## src/rtl/cgol_engine.sv

```systemverilog
// Game-of-Life generation engine: ping-pong grid banks, one row per clock,
// optional toroidal edges, run/step control and a row-scan display driver.
module cgol_engine #(
   parameter int ROWS  = 8,
   parameter int COLS  = 8,
   parameter int RBITS = 3,
   parameter int GBITS = 16
) (
   input  logic             ph1,
   input  logic             reset_n,
   input  logic             load_en,
   input  logic [RBITS-1:0] load_addr,
   input  logic [COLS-1:0]  load_data,
   input  logic             wrap,
   input  logic             step,
   input  logic             run,
   input  logic [RBITS-1:0] rd_addr,
   output logic [COLS-1:0]  rd_data,
   output logic             busy,
   output logic             done,
   output logic [GBITS-1:0] gen_count,
   output logic             stable,
   output logic             extinct,
   output logic [ROWS-1:0]  disp_row,
   output logic [COLS-1:0]  disp_col
);

   typedef enum logic [1:0] {S_IDLE, S_COMPUTE, S_SWAP} state_t;

   localparam logic [RBITS-1:0] LAST_ROW = RBITS'(ROWS - 1);
   localparam logic [RBITS:0]   ROWS_EXT = (RBITS + 1)'(ROWS);

   state_t           state_q;
   logic [RBITS-1:0] r_q;
   logic [RBITS-1:0] scan_q;
   logic             wrap_q;
   logic             diff_q;
   logic             cur_sel_q;
   logic [GBITS-1:0] gen_q;
   logic             stable_q;
   logic             done_q;
   logic             busy_q;
   logic [COLS-1:0]  bank_q [2][ROWS];

   logic [COLS-1:0]  cur_rows [ROWS];
   logic [COLS-1:0]  up_row, mid_row, dn_row, next_row_d, any_alive;
   logic [COLS+1:0]  up_ext, mid_ext, dn_ext;
   logic [RBITS-1:0] prev_idx, succ_idx;

   genvar gi;
   generate
      for (gi = 0; gi < ROWS; gi++) begin : g_row
         assign cur_rows[gi] = cur_sel_q ? bank_q[1][gi] : bank_q[0][gi];
         assign disp_row[gi] = (scan_q == RBITS'(gi));
      end
   endgenerate

   // Neighbour rows; with wrap off the rows beyond the grid read as dead.
   always_comb begin
      prev_idx = (r_q == '0) ? LAST_ROW : r_q - 1'b1;
      succ_idx = (r_q == LAST_ROW) ? '0 : r_q + 1'b1;
      mid_row  = cur_rows[r_q];
      up_row   = (r_q == '0 && !wrap_q) ? '0 : cur_rows[prev_idx];
      dn_row   = (r_q == LAST_ROW && !wrap_q) ? '0 : cur_rows[succ_idx];
      // Bit 0 is column -1 and bit COLS+1 is column COLS.
      up_ext   = {wrap_q & up_row[0],  up_row,  wrap_q & up_row[COLS-1]};
      mid_ext  = {wrap_q & mid_row[0], mid_row, wrap_q & mid_row[COLS-1]};
      dn_ext   = {wrap_q & dn_row[0],  dn_row,  wrap_q & dn_row[COLS-1]};
   end

   generate
      for (gi = 0; gi < COLS; gi++) begin : g_cell
         logic [3:0] n;
         assign n = 4'(up_ext[gi]) + 4'(up_ext[gi+1]) + 4'(up_ext[gi+2])
                  + 4'(mid_ext[gi])                   + 4'(mid_ext[gi+2])
                  + 4'(dn_ext[gi]) + 4'(dn_ext[gi+1]) + 4'(dn_ext[gi+2]);
         assign next_row_d[gi] = (n == 4'd3) | (mid_row[gi] & (n == 4'd2));
      end
   endgenerate

   always_comb begin
      any_alive = '0;
      for (int i = 0; i < ROWS; i++) begin
         any_alive = any_alive | cur_rows[i];
      end
   end

   assign extinct   = ~|any_alive;
   assign rd_data   = ({1'b0, rd_addr} < ROWS_EXT) ? cur_rows[rd_addr] : '0;
   assign disp_col  = cur_rows[scan_q];
   assign busy      = busy_q;
   assign done      = done_q;
   assign gen_count = gen_q;
   assign stable    = stable_q;

   always_ff @(posedge ph1 or negedge reset_n) begin
      if (!reset_n) begin
         state_q   <= S_IDLE;
         r_q       <= '0;
         scan_q    <= '0;
         wrap_q    <= 1'b0;
         diff_q    <= 1'b0;
         cur_sel_q <= 1'b0;
         gen_q     <= '0;
         stable_q  <= 1'b0;
         done_q    <= 1'b0;
         busy_q    <= 1'b0;
         for (int i = 0; i < ROWS; i++) begin
            bank_q[0][i] <= '0;
            bank_q[1][i] <= '0;
         end
      end else begin
         done_q <= 1'b0;
         scan_q <= (scan_q == LAST_ROW) ? '0 : scan_q + 1'b1;
         case (state_q)
            S_IDLE: begin
               if (load_en) begin
                  if ({1'b0, load_addr} < ROWS_EXT) begin
                     bank_q[cur_sel_q][load_addr] <= load_data;
                  end
               end else if (step || run) begin
                  state_q <= S_COMPUTE;
                  busy_q  <= 1'b1;
                  r_q     <= '0;
                  wrap_q  <= wrap;
                  diff_q  <= 1'b0;
               end
            end
            S_COMPUTE: begin
               bank_q[~cur_sel_q][r_q] <= next_row_d;
               diff_q <= diff_q | (next_row_d != mid_row);
               if (r_q == LAST_ROW) begin
                  state_q <= S_SWAP;
               end else begin
                  r_q <= r_q + 1'b1;
               end
            end
            S_SWAP: begin
               cur_sel_q <= ~cur_sel_q;
               gen_q     <= gen_q + 1'b1;
               stable_q  <= ~diff_q;
               done_q    <= 1'b1;
               if (run) begin
                  state_q <= S_COMPUTE;
                  r_q     <= '0;
                  wrap_q  <= wrap;
                  diff_q  <= 1'b0;
               end else begin
                  state_q <= S_IDLE;
                  busy_q  <= 1'b0;
               end
            end
            default: begin
               state_q <= S_IDLE;
               busy_q  <= 1'b0;
            end
         endcase
      end
   end

endmodule

```

## config.mk

```make
export PLATFORM = ihp-sg13g2
export DESIGN_NAME = cgol_engine
export DESIGN_NICKNAME = d
export VERILOG_FILES = /design/src/rtl/cgol_engine.sv
export SDC_FILE = /design/constraint.sdc
export NUM_CORES = 1
export LEC_CHECK = 0
export ABC_CLOCK_PERIOD_IN_PS = 3900
export BUFFER_PORTS_ARGS = -buffer_cell sg13g2_buf_2
export CAP_MARGIN = 5
export CORE_UTILIZATION = 30
export DETAILED_ROUTE_END_ITERATION = 12
export PLACE_DENSITY = 0.44
export SLEW_MARGIN = 20
export SYNTH_ARGS = -nofsm -noshare
export SYNTH_HDL_FRONTEND = slang
export SYNTH_SLANG_ARGS = --single-unit
```

## constraint.sdc

```tcl
create_clock -name ph1 -period 3.9 [get_ports ph1]
set_clock_uncertainty 0.15 [all_clocks]
set_input_delay 0.78 -clock ph1 [delete_from_list [all_inputs] [get_ports ph1]]
set_output_delay 0.78 -clock ph1 [all_outputs]
set_load 0.03 [all_outputs]
```

Yosys cells after proc, flatten, opt, wreduce, memory -nomap -nowiden
Index checks and enable logic that the tools add are counted.

cells by class
  $add $sub $neg = 60
  order comparisons = 12
  equal/unequal tests = 34
  muxes and demuxes = 63
  bitwise gates (word level) = 41
  reductions and logical operators = 22

operator list
  operator                                                          count
  128-bit bitwise mux                                               2
  128-bit case mux with 2 select lines                              1
  8-bit two-way mux                                                 22
  4-bit by 1-bit adder with 4-bit output                            32
  64-bit demux with 1-bit select                                    2
  128-bit two-way mux                                               1
  64-bit two-way mux                                                2
  8-bit binary-select mux with 3-bit select                         5
  4-bit by 2-bit == test with 1-bit output (second input constant)  16
  8-bit OR                                                          7
  8-bit demux with 3-bit select                                     2
  3-bit by 1-bit adder with 4-bit output                            8
  2-bit by 1-bit adder with 3-bit output                            8
  4-bit greater-or-equal comparator (second input constant)         6
  3-bit NOT with 4-bit output                                       6
  3-bit two-way mux                                                 7
  1-bit by 1-bit adder with 2-bit output                            8
  16-bit by 1-bit adder with 16-bit output (second input constant)  1
  3-bit == test (second input constant)                             5
  1-bit AND                                                         14
  2-bit inequality test (second input constant)                     7
  4-bit AND reduction                                               3
  1-bit two-way mux                                                 11
  1-bit OR                                                          9
  other kinds (28)                                                  47

word-level totals
  bits in registers = 158
  bits of input ports = 20
  output and inout bits = 44
  word-level logic and storage cells = 258

Longest topological paths before layout
Gate-level depths: netlist of run 1.

  word-level depth = 21
  depth in mapped cells = 23
  depth with buffers taken out = 13

Worst setup path before layout of run 1
No wires, ideal clock.

  kind = flip-flop to output port
  from = register cur_sel_q
  to = output port extinct
  data arrival time = 1974 ps
  required time = 2970 ps
  setup slack = 996 ps
  cell stages (with the launch flop) = 12
  buffers on the path = 7
  path through = dfrbpq_1 buf_16 buf_16 buf_16 buf_16 buf_2 buf_1 buf_1 mux2_1 nor4_1 nand4_1 nor4_1

on the way
  longest elaborated chain between the ends = 10
  elaborated cells between the ends (all ways) = 17
  classes of those cells = mux: 8; bitwise: 7; reduce/logical: 2

RTL lines
  what                    line  RTL
  from (decl)             38    logic cur_sel_q;
  from (signal assigned)  139   cur_sel_q <= ~cur_sel_q;
  8-bit two-way mux       53    assign cur_rows[gi] = cur_sel_q ? bank_q[1][gi] : bank_q[0][gi];
  8-bit OR (6 in a row)   84    any_alive = any_alive | cur_rows[i];
  8-bit OR (*)            84
  8-bit OR reduction (*)  88    assign extinct = ~|any_alive;
  1-bit logical NOT (*)   88
  to (decl)               23    output logic extinct,

Mark *: on every way between the ends. The rest lies on a longest branch, timed or not.

Final worst setup path of run 1
  from = register cur_sel_q
  to = register bank_q[108] (netlist name)

on the way
  longest elaborated chain between the ends = 17
  elaborated cells between the ends (all ways) = 47
  classes of those cells = add/sub: 7; order compare: 4; eq/ne: 2; mux: 27; bitwise: 5; reduce/logical: 2

RTL lines
  what                                                  line  RTL
  8-bit two-way mux                                     53
  8-bit binary-select mux with 3-bit select             63    up_row = (r_q == '0 && !wrap_q) ? '0 : cur_rows[prev_idx];
  8-bit two-way mux (not written as such) (2 in a row)  63
  8-bit two-way mux                                     63
  1-bit by 1-bit adder with 2-bit output                74    assign n = 4'(up_ext[gi]) + 4'(up_ext[gi+1]) + 4'(up_ext[gi+2])
  2-bit by 1-bit adder with 3-bit output                74
  3-bit by 1-bit adder with 4-bit output                75    + 4'(mid_ext[gi]) + 4'(mid_ext[gi+2])
  4-bit by 1-bit adder with 4-bit output                75
  4-bit by 1-bit adder with 4-bit output (3 in a row)   76    + 4'(dn_ext[gi]) + 4'(dn_ext[gi+1]) + 4'(dn_ext[gi+2]);
  4-bit by 2-bit == test with 1-bit output              77    assign next_row_d[gi] = (n == 4'd3) | (mid_row[gi] & (n == 4'd2));
  1-bit AND                                             77
  1-bit OR                                              77
  128-bit bitwise mux                                   130   bank_q[~cur_sel_q][r_q] <= next_row_d;
  128-bit case mux with 2 select lines (*)              115   case (state_q)
  to (signal, indexed assignment)                       119   bank_q[cur_sel_q][load_addr] <= load_data;
  to (signal, indexed assignment)                       130
  to (decl)                                             43    logic [COLS-1:0] bank_q [2][ROWS];

Mark *: on every way between the ends. The rest lies on a longest branch, timed or not. The select of a mux whose other input is x is not followed.
A chain may end at the register's enable or synchronous reset.

==> run_results.csv, run 1 <==
group,metric,value,unit
synth,syn_avg_cell_area,14.3,um^2
cts,clk_latency,0.30,ns
floorplanning,fp.dieH,337,um
pwr,powerDensity,401,nW/um^2
place,portBuffers,63,
detailed_routing,via_per_inst,7.43,
finish,final_cell_mix,"nand2_1 (230), o21ai_1 (209), buf_1 (194), mux2_1 (176), dfrbpq_1 (158)",
critical_path,critPathKind,"reg2reg",
sta,rsz0062_at_grt,"false",
global_routing,grt_max_degree,17,
synth,synth-simple-area-share,21.0,%
finish,n_fill_cell,6043,
global_routing,grt_usage,9.07,%
critical_path,required,3.90,ns
pwr,combPwrFrac,54.3,%
finish,drive_gt1_share,8.22,%
cts,cts-root-buf,"buf_16",
global_routing,grt.overflow.total,0,
sta,drv_fanout,1,
floorplanning,die_width,337,um
cts,cts.sinks,158,
flow_run,maxCapViolations,0,
detailed_routing,wirelength,79.4,mm
synth,ys_types,36,
cts,cts_tree,"done",
synth,ys_ff_latch,158,
detailed_routing,route.metal4.wl,4.07,mm
pwr,power.leakage,3950,nW
detailed_routing,dr.first_iter.drc_count,1056,
detailed_routing,metal2_length,38.9,mm
place,finalWeightedCongestion,0.505,
min_path,hold_class,"reg2reg",
pwr,switching_share,40.4,%
global_routing,grt_pass1_vias,14600,
critical_path,end_kind,"register",
critical_path,start_kind,"register",
critical_path,crit_slowest_cell,"mux2_1",
sta,tightestPinTransition,0.757,ns
sta,setup_viol,0,
floorplanning,n_tap_cell,0,
critical_path,cp_max_fo,8,
detailed_routing,dr_wl_metal3,36.3,mm
detailed_routing,drc,0,
cts,htree_levels,5,
place,dpl.cell_count,1875,
synth,syn_inst,1911,
synth,synth.cell_area,27400,um^2
synth,synth_nets,1931,
cts,cts_buffers,49,
cts,cts_buffer_depth,3,
pwr,intPower,6.90,mW
finish,diodes,0,
cts,clk_pin_slew,0.02,ns
synth,yosysWarnings,1,
detailed_routing,firstDrtPassIters,7,
outcome,outcome,"complete, but fails checks",
pwr,total_power,11.6,mW
pwr,ir_worst_vdd,17.2,mV
detailed_routing,antenna_left,0,
pwr,p_clk_share,21.6,%
sta,fin_crit_sh,92.6,%
pwr,seq_power_share,24.2,%
finish,areaGrowthSynthToFinish,5.51,%
synth,synth_mux_area_share,19.0,%
detailed_routing,num_vias,14400,
synth,synth_comb_area_leader,"simple AND/OR/NAND/NOR gates",
finish,layout.cells.non_filler,1934,
sta,drv_slew,0,
outcome,violations,"fanout limit",
critical_path,arrival,3.61,ns
synth,synthXorXnorAreaFrac,3.92,%
critical_path,cp_slowest_stage_delay,0.27,ns
sta,period_needed,3.61,ns
synth,synth_compound_area_share,16.0,%
place,hpwl,64.8,mm
floorplanning,coreArea,90000,um^2
floorplanning,num_rows,79,
detailed_routing,avgRoutedWirePerCell,41.1,um
critical_path,path_cells,"buf_1 > buf_1 > mux2_1 > a22oi_1 > a21o_1 > and2_1 > xnor2_1 > xnor2_1 > mux2_1 > a221oi_1 > mux2_1 > o21ai_1 > buf_2 > buf_1 > a22oi_1 > o21ai_1",
global_routing,grt_antenna_before_repair,0,
floorplanning,io_pins,64,
synth,seq_area_frac_synth,28.3,%
sta,tns,0,ns
sta,fmax,0.277,GHz
floorplanning,die_area,114000,um^2
global_routing,grt_pass1_wl,115,mm
sta,hold_viol,0,
finish,final_common_cell,"nand2_1",
finish,final_nets,1954,
sta,slew_headroom,69.8,%
detailed_routing,top_layer,"Metal5",
pwr,p_sw,4.68,mW
floorplanning,initial_core_util,30.4,%
==> worst max-delay path, delay by kind of cell (launching register included) <==
family          cells  cell delay [ns]
mux                 3             0.70
xor+xnor            2             0.48
simple gates        1             0.22
compound gates      6             0.79
buf+inv             4             0.87
flops               1             0.26
==> cells in the mapped netlist <==
master    instances  share of area [%]
nor2b_2           1              0.046
o21ai_1         209                6.9
nand2_1         230                6.1
buf_4            27                1.4
or3_1             7               0.32
nor2b_1          21               0.70
or2_1            19               0.63
nor3_1           58                1.9
mux2_1          177                 12
and2_1           37                1.2
a21oi_1          82                2.7
nand2_2           1              0.040
a221oi_1         27                1.4
buf_2            76                2.5
nand4_1          22               0.87
buf_8            15                1.3
nand2b_1         35                1.2
inv_1            27               0.54
nand3b_1          9               0.42
buf_16            6               0.99
nor4_2            6               0.48
mux4_1           52                7.2
dfrbpq_1        158                 28
nor4_1           25               0.99
a22oi_1          96                3.8
buf_1           191                5.1
xor2_1           14               0.74
a21o_1           25                1.2
and3_1           12               0.56
nor2_2            2              0.079
inv_2             1              0.026
nor2_1          128                3.4
and4_1            6               0.32
or4_1             5               0.26
nand3_1          44                1.5
xnor2_1          60                3.2
==> cell type report <==
class / count / area (um^2) / share of cell area, %
Multi-Input combinational cell: 1410 / 16400 / 56.9
Sequential cell: 158 / 7740 / 26.8
Timing Repair Buffer: 287 / 2340 / 8.09
Clock buffer: 49 / 2220 / 7.69
Inverter: 28 / 154 / 0.534
Clock inverter: 2 / 10.9 / 0.0377
==> per-stage QoR <==
step                      instance area, um^2  hold WS [ns]  setup slack [ns]  util, %
final                                   28900         0.127             0.288     32.1
after global routing                    28900         0.148           0.00178     32.1
after CTS                               28800         0.131             0.220     32.0
after detailed placement                26500         0.126             0.218     29.5
after global placement                  26500         0.120             0.258     29.5
after floorplan                         27400         0.112             0.996        -
==> power groups by stage <==
| stage | Combinational, mW | Sequential, mW | Clock (mW) |
|---|---|---|---|
| floorplan | 4.97 | 2.75 | 0 |
| global placement | 6.09 | 2.82 | 0 |
| detailed placement | 6.11 | 2.82 | 0 |
| CTS | 6.13 | 2.80 | 2.52 |
| global route | 6.82 | 2.83 | 2.59 |
| finish | 6.28 | 2.80 | 2.50 |
==> sequential cells by signal, summed over array words and instances, names as in the netlist <==
name / cells
stable: 1
bank_q: 128
gen_count: 16
busy: 1
scan_q: 3
diff_q: 1
state_q: 2
cur_sel_q: 1
r_q: 3
done: 1
wrap_q: 1
==> cell families (layout without fill, tap and decap cells) <==
logic type,after synthesis,after routing
and+or+nand+nor,668,668
muxes,229,229
AOI/OAI and AO/OA,439,439
xor gates and xnor gates,74,74
DFF,158,158
buffers and inverters,343,366
==> worst paths after layout <==
path,from,cells after the start,slack (ns),end
setup / recovery,cur_sel_q,16,0.29,bank_q[108]
hold / removal,gen_count[15],1,0.13,gen_count[15]
setup reg to reg,cur_sel_q,16,0.29,bank_q[108]
hold reg to reg,gen_count[15],1,0.13,gen_count[15]
max in group asynchronous,reset_n,5,2.06,bank_q[90]
min in group asynchronous,reset_n,1,0.59,bank_q[37]
==> per-layer routing <==
layer	global-route usage, %	vias up
Metal4	0.435	15
Metal2	21.3	6996
Metal1	-	6879
Metal5	0	-
Metal3	15.1	478
==> repair_timing <==
action / in CTS / in global routing
setup endpoints to repair: 0 / 48
gates resized for setup: 0 / 7
hold buffers: 0 / 0
setup buffers: 0 / 8
No activity file was read; power rests on OpenSTA's default activity.
==> inputs of run 2 (changes only) <==
--- a/config.mk
+++ b/config.mk
@@ -8,8 +8,10 @@
 export ABC_CLOCK_PERIOD_IN_PS = 3900
 export BUFFER_PORTS_ARGS = -buffer_cell sg13g2_buf_2
 export CAP_MARGIN = 5
+export CORE_MARGIN = 20
 export CORE_UTILIZATION = 30
 export DETAILED_ROUTE_END_ITERATION = 12
+export GPL_TIMING_DRIVEN = 0
 export PLACE_DENSITY = 0.44
 export SLEW_MARGIN = 20
 export SYNTH_ARGS = -nofsm -noshare
==> run 2 against run 1 <==
Against the previous run:
- die area up 3.0%
- the flow still finishes with violations (fanout limit)
- hold slack better by 0.0057 ns
- clock power about the same
- largest cell class unchanged
==> run_results.csv, run 2 (synthesis gave the netlist of run 1 again) <==
group,metric,value,unit
detailed_routing,firstDrtPassIters,4,
detailed_routing,dr_wl_metal3,45.8,mm
place,finalWeightedCongestion,0.498,
place,portBuffers,57,
floorplanning,coreArea,90200,um^2
cts,cts_tree,"done",
global_routing,grt_usage,10.7,%
finish,diodes,0,
detailed_routing,num_vias,16000,
cts,clk_latency,0.30,ns
global_routing,grt_pass1_vias,15600,
finish,areaGrowthSynthToFinish,17.3,%
sta,tns,0,ns
detailed_routing,via_per_inst,7.29,
sta,drv_fanout,1,
sta,period_needed,3.70,ns
critical_path,start_kind,"register",
finish,final_nets,2215,
detailed_routing,route.metal4.wl,5.81,mm
finish,largest_register,"bank_q",
critical_path,crit_slowest_cell,"nand4_1",
detailed_routing,wirelength,97.6,mm
critical_path,required,3.92,ns
cts,cts_hold_buf,0,
floorplanning,die_width,342,um
critical_path,end_kind,"register",
flow_run,maxCapViolations,0,
sta,fmax,0.270,GHz
detailed_routing,antenna_left,0,
sta,timing.final.ws_setup,0.197,ns
detailed_routing,avgRoutedWirePerCell,44.5,um
critical_path,path_buf_inv,15,
pwr,combPwrFrac,60.7,%
sta,slew_headroom,80.5,%
outcome,outcome,"complete, but fails checks",
critical_path,arrival,3.72,ns
sta,setup_viol,0,
critical_path,cp_max_fo,8,
floorplanning,fp.dieH,342,um
floorplanning,initial_core_util,30.4,%
finish,drive_gt1_share,15.0,%
global_routing,grt_pass1_wl,136,mm
global_routing,grt_max_degree,17,
pwr,p_clk_share,18.7,%
sta,tightestPinTransition,0.488,ns
pwr,ir_worst_vdd,18.6,mV
critical_path,crit_family,"buffers and inverters",
detailed_routing,drc,0,
sta,fin_crit_sh,94.9,%
detailed_routing,dr.first_iter.drc_count,1259,
place,dpl.cell_count,2108,
pwr,switching_share,40.7,%
floorplanning,num_rows,79,
floorplanning,io_pins,64,
sta,drv_slew,0,
cts,htree_levels,5,
cts,clk_pin_slew,0.02,ns
cts,cts_buffer_depth,3,
critical_path,path_common_cell,"buf_8",
pwr,seq_power_share,20.6,%
floorplanning,n_tap_cell,0,
cts,cts-root-buf,"buf_16",
outcome,violations,"fanout limit",
finish,layout.cells.non_filler,2195,
floorplanning,die_area,117000,um^2
global_routing,grt_antenna_before_repair,0,
finish,final_cell_mix,"buf_1 (305), nand2_1 (226), o21ai_1 (209), mux2_1 (165), dfrbpq_1 (157)",
cts,cts.sinks,158,
pwr,power.leakage,3820,nW
finish,final_common_cell,"buf_1",
pwr,powerDensity,420,nW/um^2
finish,final_util,35.6,%
critical_path,critPathKind,"reg2reg",
place,hpwl,76.9,mm
finish,largest_register_ffs,128,
place,pre_cts_slack,-1.60,ns
min_path,hold_class,"reg2reg",
sta,hold_viol,0,
pwr,p_sw,5.50,mW
cts,cts_buffers,49,
global_routing,grt.overflow.total,0,
critical_path,cp_slowest_stage_delay,0.25,ns
detailed_routing,metal2_length,45.8,mm
pwr,intPower,8.00,mW
==> run 2: cell count changes in the layout (fill, tap and decap cells not counted), sizes merged <==
cell	delta
buf	+261
==> run 2: final timing paths <==
| kind | start | end | slack [ns] | cells past startpoint |
|---|---|---|---|---|
| setup / recovery | r_q[2] | bank_q[85] | 0.20 | 26 |
| hold / removal | gen_count[10] | gen_count[10] | 0.13 | 1 |
| setup reg to reg | r_q[2] | bank_q[85] | 0.20 | 26 |
| hold reg to reg | gen_count[10] | gen_count[10] | 0.13 | 1 |
| max in group asynchronous | reset_n | bank_q[60] | 1.73 | 6 |
| min in group asynchronous | reset_n | bank_q[84] | 0.99 | 3 |
==> run 2: cell type report <==
class | count | area, um^2
Sequential cell | 158 | 7740
Buffer | 303 | 3110
Timing Repair Buffer | 245 | 2400
Inverter | 28 | 156
Multi-Input combinational cell | 1410 | 16500
Clock inverter | 2 | 10.9
Clock buffer | 49 | 2220
Fill cell | 5918 | 58000
==> run 2: worst register-to-register path, delay by kind of cell, from the launching register on <==
kind / cells / stage delay, ns
AO/OA/AOI/OAI: 5 / 0.71
buffers and inverters: 15 / 1.61
flip-flops: 1 / 0.19
AND/OR/NAND/NOR: 2 / 0.30
XOR/XNOR: 1 / 0.17
multiplexers: 3 / 0.46
==> run 2: power groups by stage <==
stage / logic [mW] / registers (mW) / clock network, mW
2_1_floorplan: 4.97 / 2.75 / 0
3_3_place_gp: 7.01 / 2.80 / 0
3_5_place_dp: 7.35 / 2.79 / 0
4_1_cts: 7.64 / 2.78 / 2.53
5_1_grt: 8.76 / 2.80 / 2.61
6_report: 8.19 / 2.78 / 2.53
==> run 2: what timing repair did <==
item	in CTS	in global routing
hold endpoints to repair	0	0
resized for setup	99	61
setup buffers	25	23
endpoints found under the setup margin	140	91
pin swaps	15	29
==> run 2: metrics by stage <==
| step | hold WS, ns | total power, mW | cell area, um^2 |
|---|---|---|---|
| 3_3_place_gp | 0.122 | 9.81 | 27900 |
| 5_1_grt | 0.146 | 14.2 | 32100 |
| 2_1_floorplan | 0.112 | 7.72 | 27400 |
| 3_5_place_dp | 0.127 | 10.1 | 28900 |
| 6_report | 0.133 | 13.5 | 32100 |
| 4_1_cts | 0.134 | 12.9 | 31700 |
==> run 2: per-layer routing <==
metal | global-route usage, % | up-vias | share of wire, %
Metal5 | 0 | - | 0.20
Metal4 | 0.428 | 20 | 6.0
Metal3 | 18.1 | 739 | 47
Metal2 | 25.0 | 7815 | 47
Metal1 | - | 7432 | -
==> inputs of run 3 (changes only) <==
--- a/config.mk
+++ b/config.mk
@@ -5,7 +5,7 @@
 export SDC_FILE = /design/constraint.sdc
 export NUM_CORES = 1
 export LEC_CHECK = 0
-export ABC_CLOCK_PERIOD_IN_PS = 3900
+export ABC_CLOCK_PERIOD_IN_PS = 3450
 export BUFFER_PORTS_ARGS = -buffer_cell sg13g2_buf_2
 export CAP_MARGIN = 5
 export CORE_MARGIN = 20
==> constraint.sdc (replaced) <==
create_clock -name ph1 -period 3.45 [get_ports ph1]
set_clock_uncertainty 0.15 [all_clocks]
set_input_delay 0.69 -clock ph1 [delete_from_list [all_inputs] [get_ports ph1]]
set_output_delay 0.69 -clock ph1 [all_outputs]
set_load 0.03 [all_outputs]
==> run 3 against run 2 <==
Against the previous run:
- the flow finishes with violations (fanout limit, setup timing)
- worst setup slack got worse by 0.24 ns
- via count up 2.8%
- critical path depth down 5
- combinational power rose by 34%
- sequential power rose by 13%
- cell count is 5.5% higher
- wire length grew 2.9%
- first-iteration DRC count rose by 1.2%
- hold slack about the same
- largest power group unchanged
==> run_results.csv, run 3 (synthesis gave the netlist of run 1 again) <==
group,metric,value,unit
min_path,hold-path-endpoint,"gen_count[10]",
sta,fin_crit_sh,101,%
critical_path,crit_slowest_cell,"a221oi_1",
min_path,hp-start,"gen_count[10]",
sta,tightestPinTransition,0.492,ns
pwr,powerDensity,491,nW/um^2
cts,cts.sinks,158,
min_path,hold_class,"reg2reg",
finish,drive_gt1_share,18.9,%
sta,setup_viol,13,
global_routing,grt_pass1_vias,15800,
critical_path,path_cells,"buf_16 > buf_16 > buf_16 > buf_4 > mux2_1 > buf_1 > mux4_1 > a21o_2 > mux2_1 > xnor2_1 > buf_2 > a21o_1 > a21oi_2 > nor4_2 > o21ai_1 > a221oi_1 > buf_4 > buf_8 > buf_16 > a22oi_1 > o21ai_1",
critical_path,cp_max_fo,8,
detailed_routing,via_per_inst,7.11,
global_routing,grt_usage,11.0,%
critical_path,arrival,3.50,ns
outcome,violations,"fanout limit, setup timing",
finish,final_util,38.4,%
place,portBuffers,57,
min_path,hold_path_depth,1,
critical_path,end_kind,"register",
place,finalWeightedCongestion,0.498,
critical_path,critPathKind,"reg2reg",
critical_path,path_buf_inv,9,
floorplanning,fp.dieH,342,um
sta,period_needed,3.50,ns
floorplanning,io_pins,64,
floorplanning,n_tap_cell,0,
global_routing,grt_antenna_before_repair,0,
finish,final_common_cell,"buf_1",
detailed_routing,wirelength,100,mm
finish,final_nets,2335,
floorplanning,die_width,342,um
pwr,ir_worst_vdd,16.2,mV
sta,drv_fanout,1,
finish,largest_register,"bank_q",
cts,clk_latency,0.30,ns
cts,cts_buffer_depth,3,
global_routing,grt_max_degree,17,
finish,largest_register_ffs,128,
cts,cts-root-buf,"buf_16",
pwr,power.leakage,3720,nW
critical_path,r2r_slack,-0.05,ns
critical_path,reg2reg_depth,21,
critical_path,path_common_cell,"buf_16",
critical_path,crit_family,"buffers and inverters",
cts,cts_tree,"done",
finish,areaGrowthSynthToFinish,26.4,%
detailed_routing,num_vias,16500,
detailed_routing,dr.first_iter.drc_count,1274,
detailed_routing,drc,0,
sta,hold_viol,0,
critical_path,cp_slowest_stage_delay,0.39,ns
sta,rsz0062_at_grt,"true",
floorplanning,num_rows,79,
cts,cts_buffers,49,
flow_run,maxCapViolations,0,
detailed_routing,avgRoutedWirePerCell,43.4,um
detailed_routing,antenna_left,0,
sta,timing.final.ws_setup,-0.0451,ns
critical_path,start_kind,"register",
finish,final_area,34600,um^2
sta,fmax,0.286,GHz
floorplanning,die_area,117000,um^2
sta,slew_headroom,80.4,%
critical_path,reg2reg_to,"bank_q[10]",
sta,timing.hold.ws,0.133,ns
place,hpwl,76.9,mm
floorplanning,initial_core_util,30.4,%
critical_path,required,3.46,ns
critical_path,reg2reg_from,"cur_sel_q",
global_routing,grt.overflow.total,0,
finish,final_cell_mix,"buf_1 (380), nand2_1 (222), o21ai_1 (209), dfrbpq_1 (155), mux2_1 (149)",
finish,diodes,0,
global_routing,grt_pass1_wl,139,mm
sta,drv_slew,0,
place,placed_cell_area,28900,um^2
floorplanning,coreArea,90200,um^2
cts,htree_levels,5,
outcome,outcome,"complete, but fails checks",
detailed_routing,firstDrtPassIters,5,
pwr,total_power,17.0,mW
cts,clk_pin_slew,0.02,ns
## run 3: per-layer routing
metal | wire length [um] | track usage (%) | vias up
Metal1 | - | - | 7666
Metal5 | 116 | 0 | -
Metal4 | 6000 | 0.555 | 13
Metal2 | 47400 | 25.5 | 7994
Metal3 | 47000 | 18.5 | 777
## run 3: power breakdown
part,internal (mW),total [mW],switching (mW)
registers,2.99,3.15,0.165
clock network,2.06,2.86,0.802
logic,5.21,11.0,5.76
total,10.3,17.0,6.73
## run 3: worst register-to-register path, stage delays in order (launching register included)
cell and delay (ns):
dfrbpq_2 0.20, buf_16 0.09, buf_16 0.07, buf_16 0.07, buf_4 0.11, mux2_1 0.17, buf_1 0.17, mux4_1 0.27
a21o_2 0.17, mux2_1 0.16, xnor2_1 0.14, buf_2 0.14, a21o_1 0.12, a21oi_2 0.06, nor4_2 0.18, o21ai_1 0.10
a221oi_1 0.39, buf_4 0.24, buf_8 0.10, buf_16 0.08, a22oi_1 0.07, o21ai_1 0.12
## run 3: how the worst max path moves through the flow
| stage | to | slack [ns] | cells past startpoint | start |
|---|---|---|---|---|
| floorplan | bank_q[124] | 0.63 | 20 | cur_sel_q |
| global placement | bank_q[21] | -0.46 | 21 | cur_sel_q |
| detailed placement | bank_q[42] | -2.05 | 25 | cur_sel_q |
| CTS | bank_q[37] | -0.16 | 24 | cur_sel_q |
| global route | bank_q[37] | -0.22 | 24 | cur_sel_q |
| finish | bank_q[10] | -0.05 | 21 | cur_sel_q |
## run 3: per-stage QoR
| step | instances | setup WS, ns | setup TNS, ns |
|---|---|---|---|
| 2_1_floorplan | 1911 | 0.628 | 0 |
| 3_3_place_gp | 1968 | -0.463 | -20.13 |
| 3_5_place_dp | 2108 | -2.05 | -194.95 |
| 4_1_cts | 2236 | -0.158 | -1.83 |
| 5_1_grt | 2315 | -0.218 | -14.82 |
| 6_report | 2315 | -0.0451 | -0.276 |
## run 3: layout make-up
class	instances	area [um^2]
plain buffers	283	3350
clock inverters	2	10.9
flip-flops and latches	158	7750
inverters	28	156
multi-input cells	1410	16700
fillers	5763	55500
clock buffers	49	2220
repair buffers	385	4390
## run 3: what timing repair did
item | in CTS | in global routing
resized for setup | 266 | 103
setup buffers | 104 | 90
hold buffers | 0 | 0
pin swaps | 56 | 121
setup endpoints to repair | 141 | 121
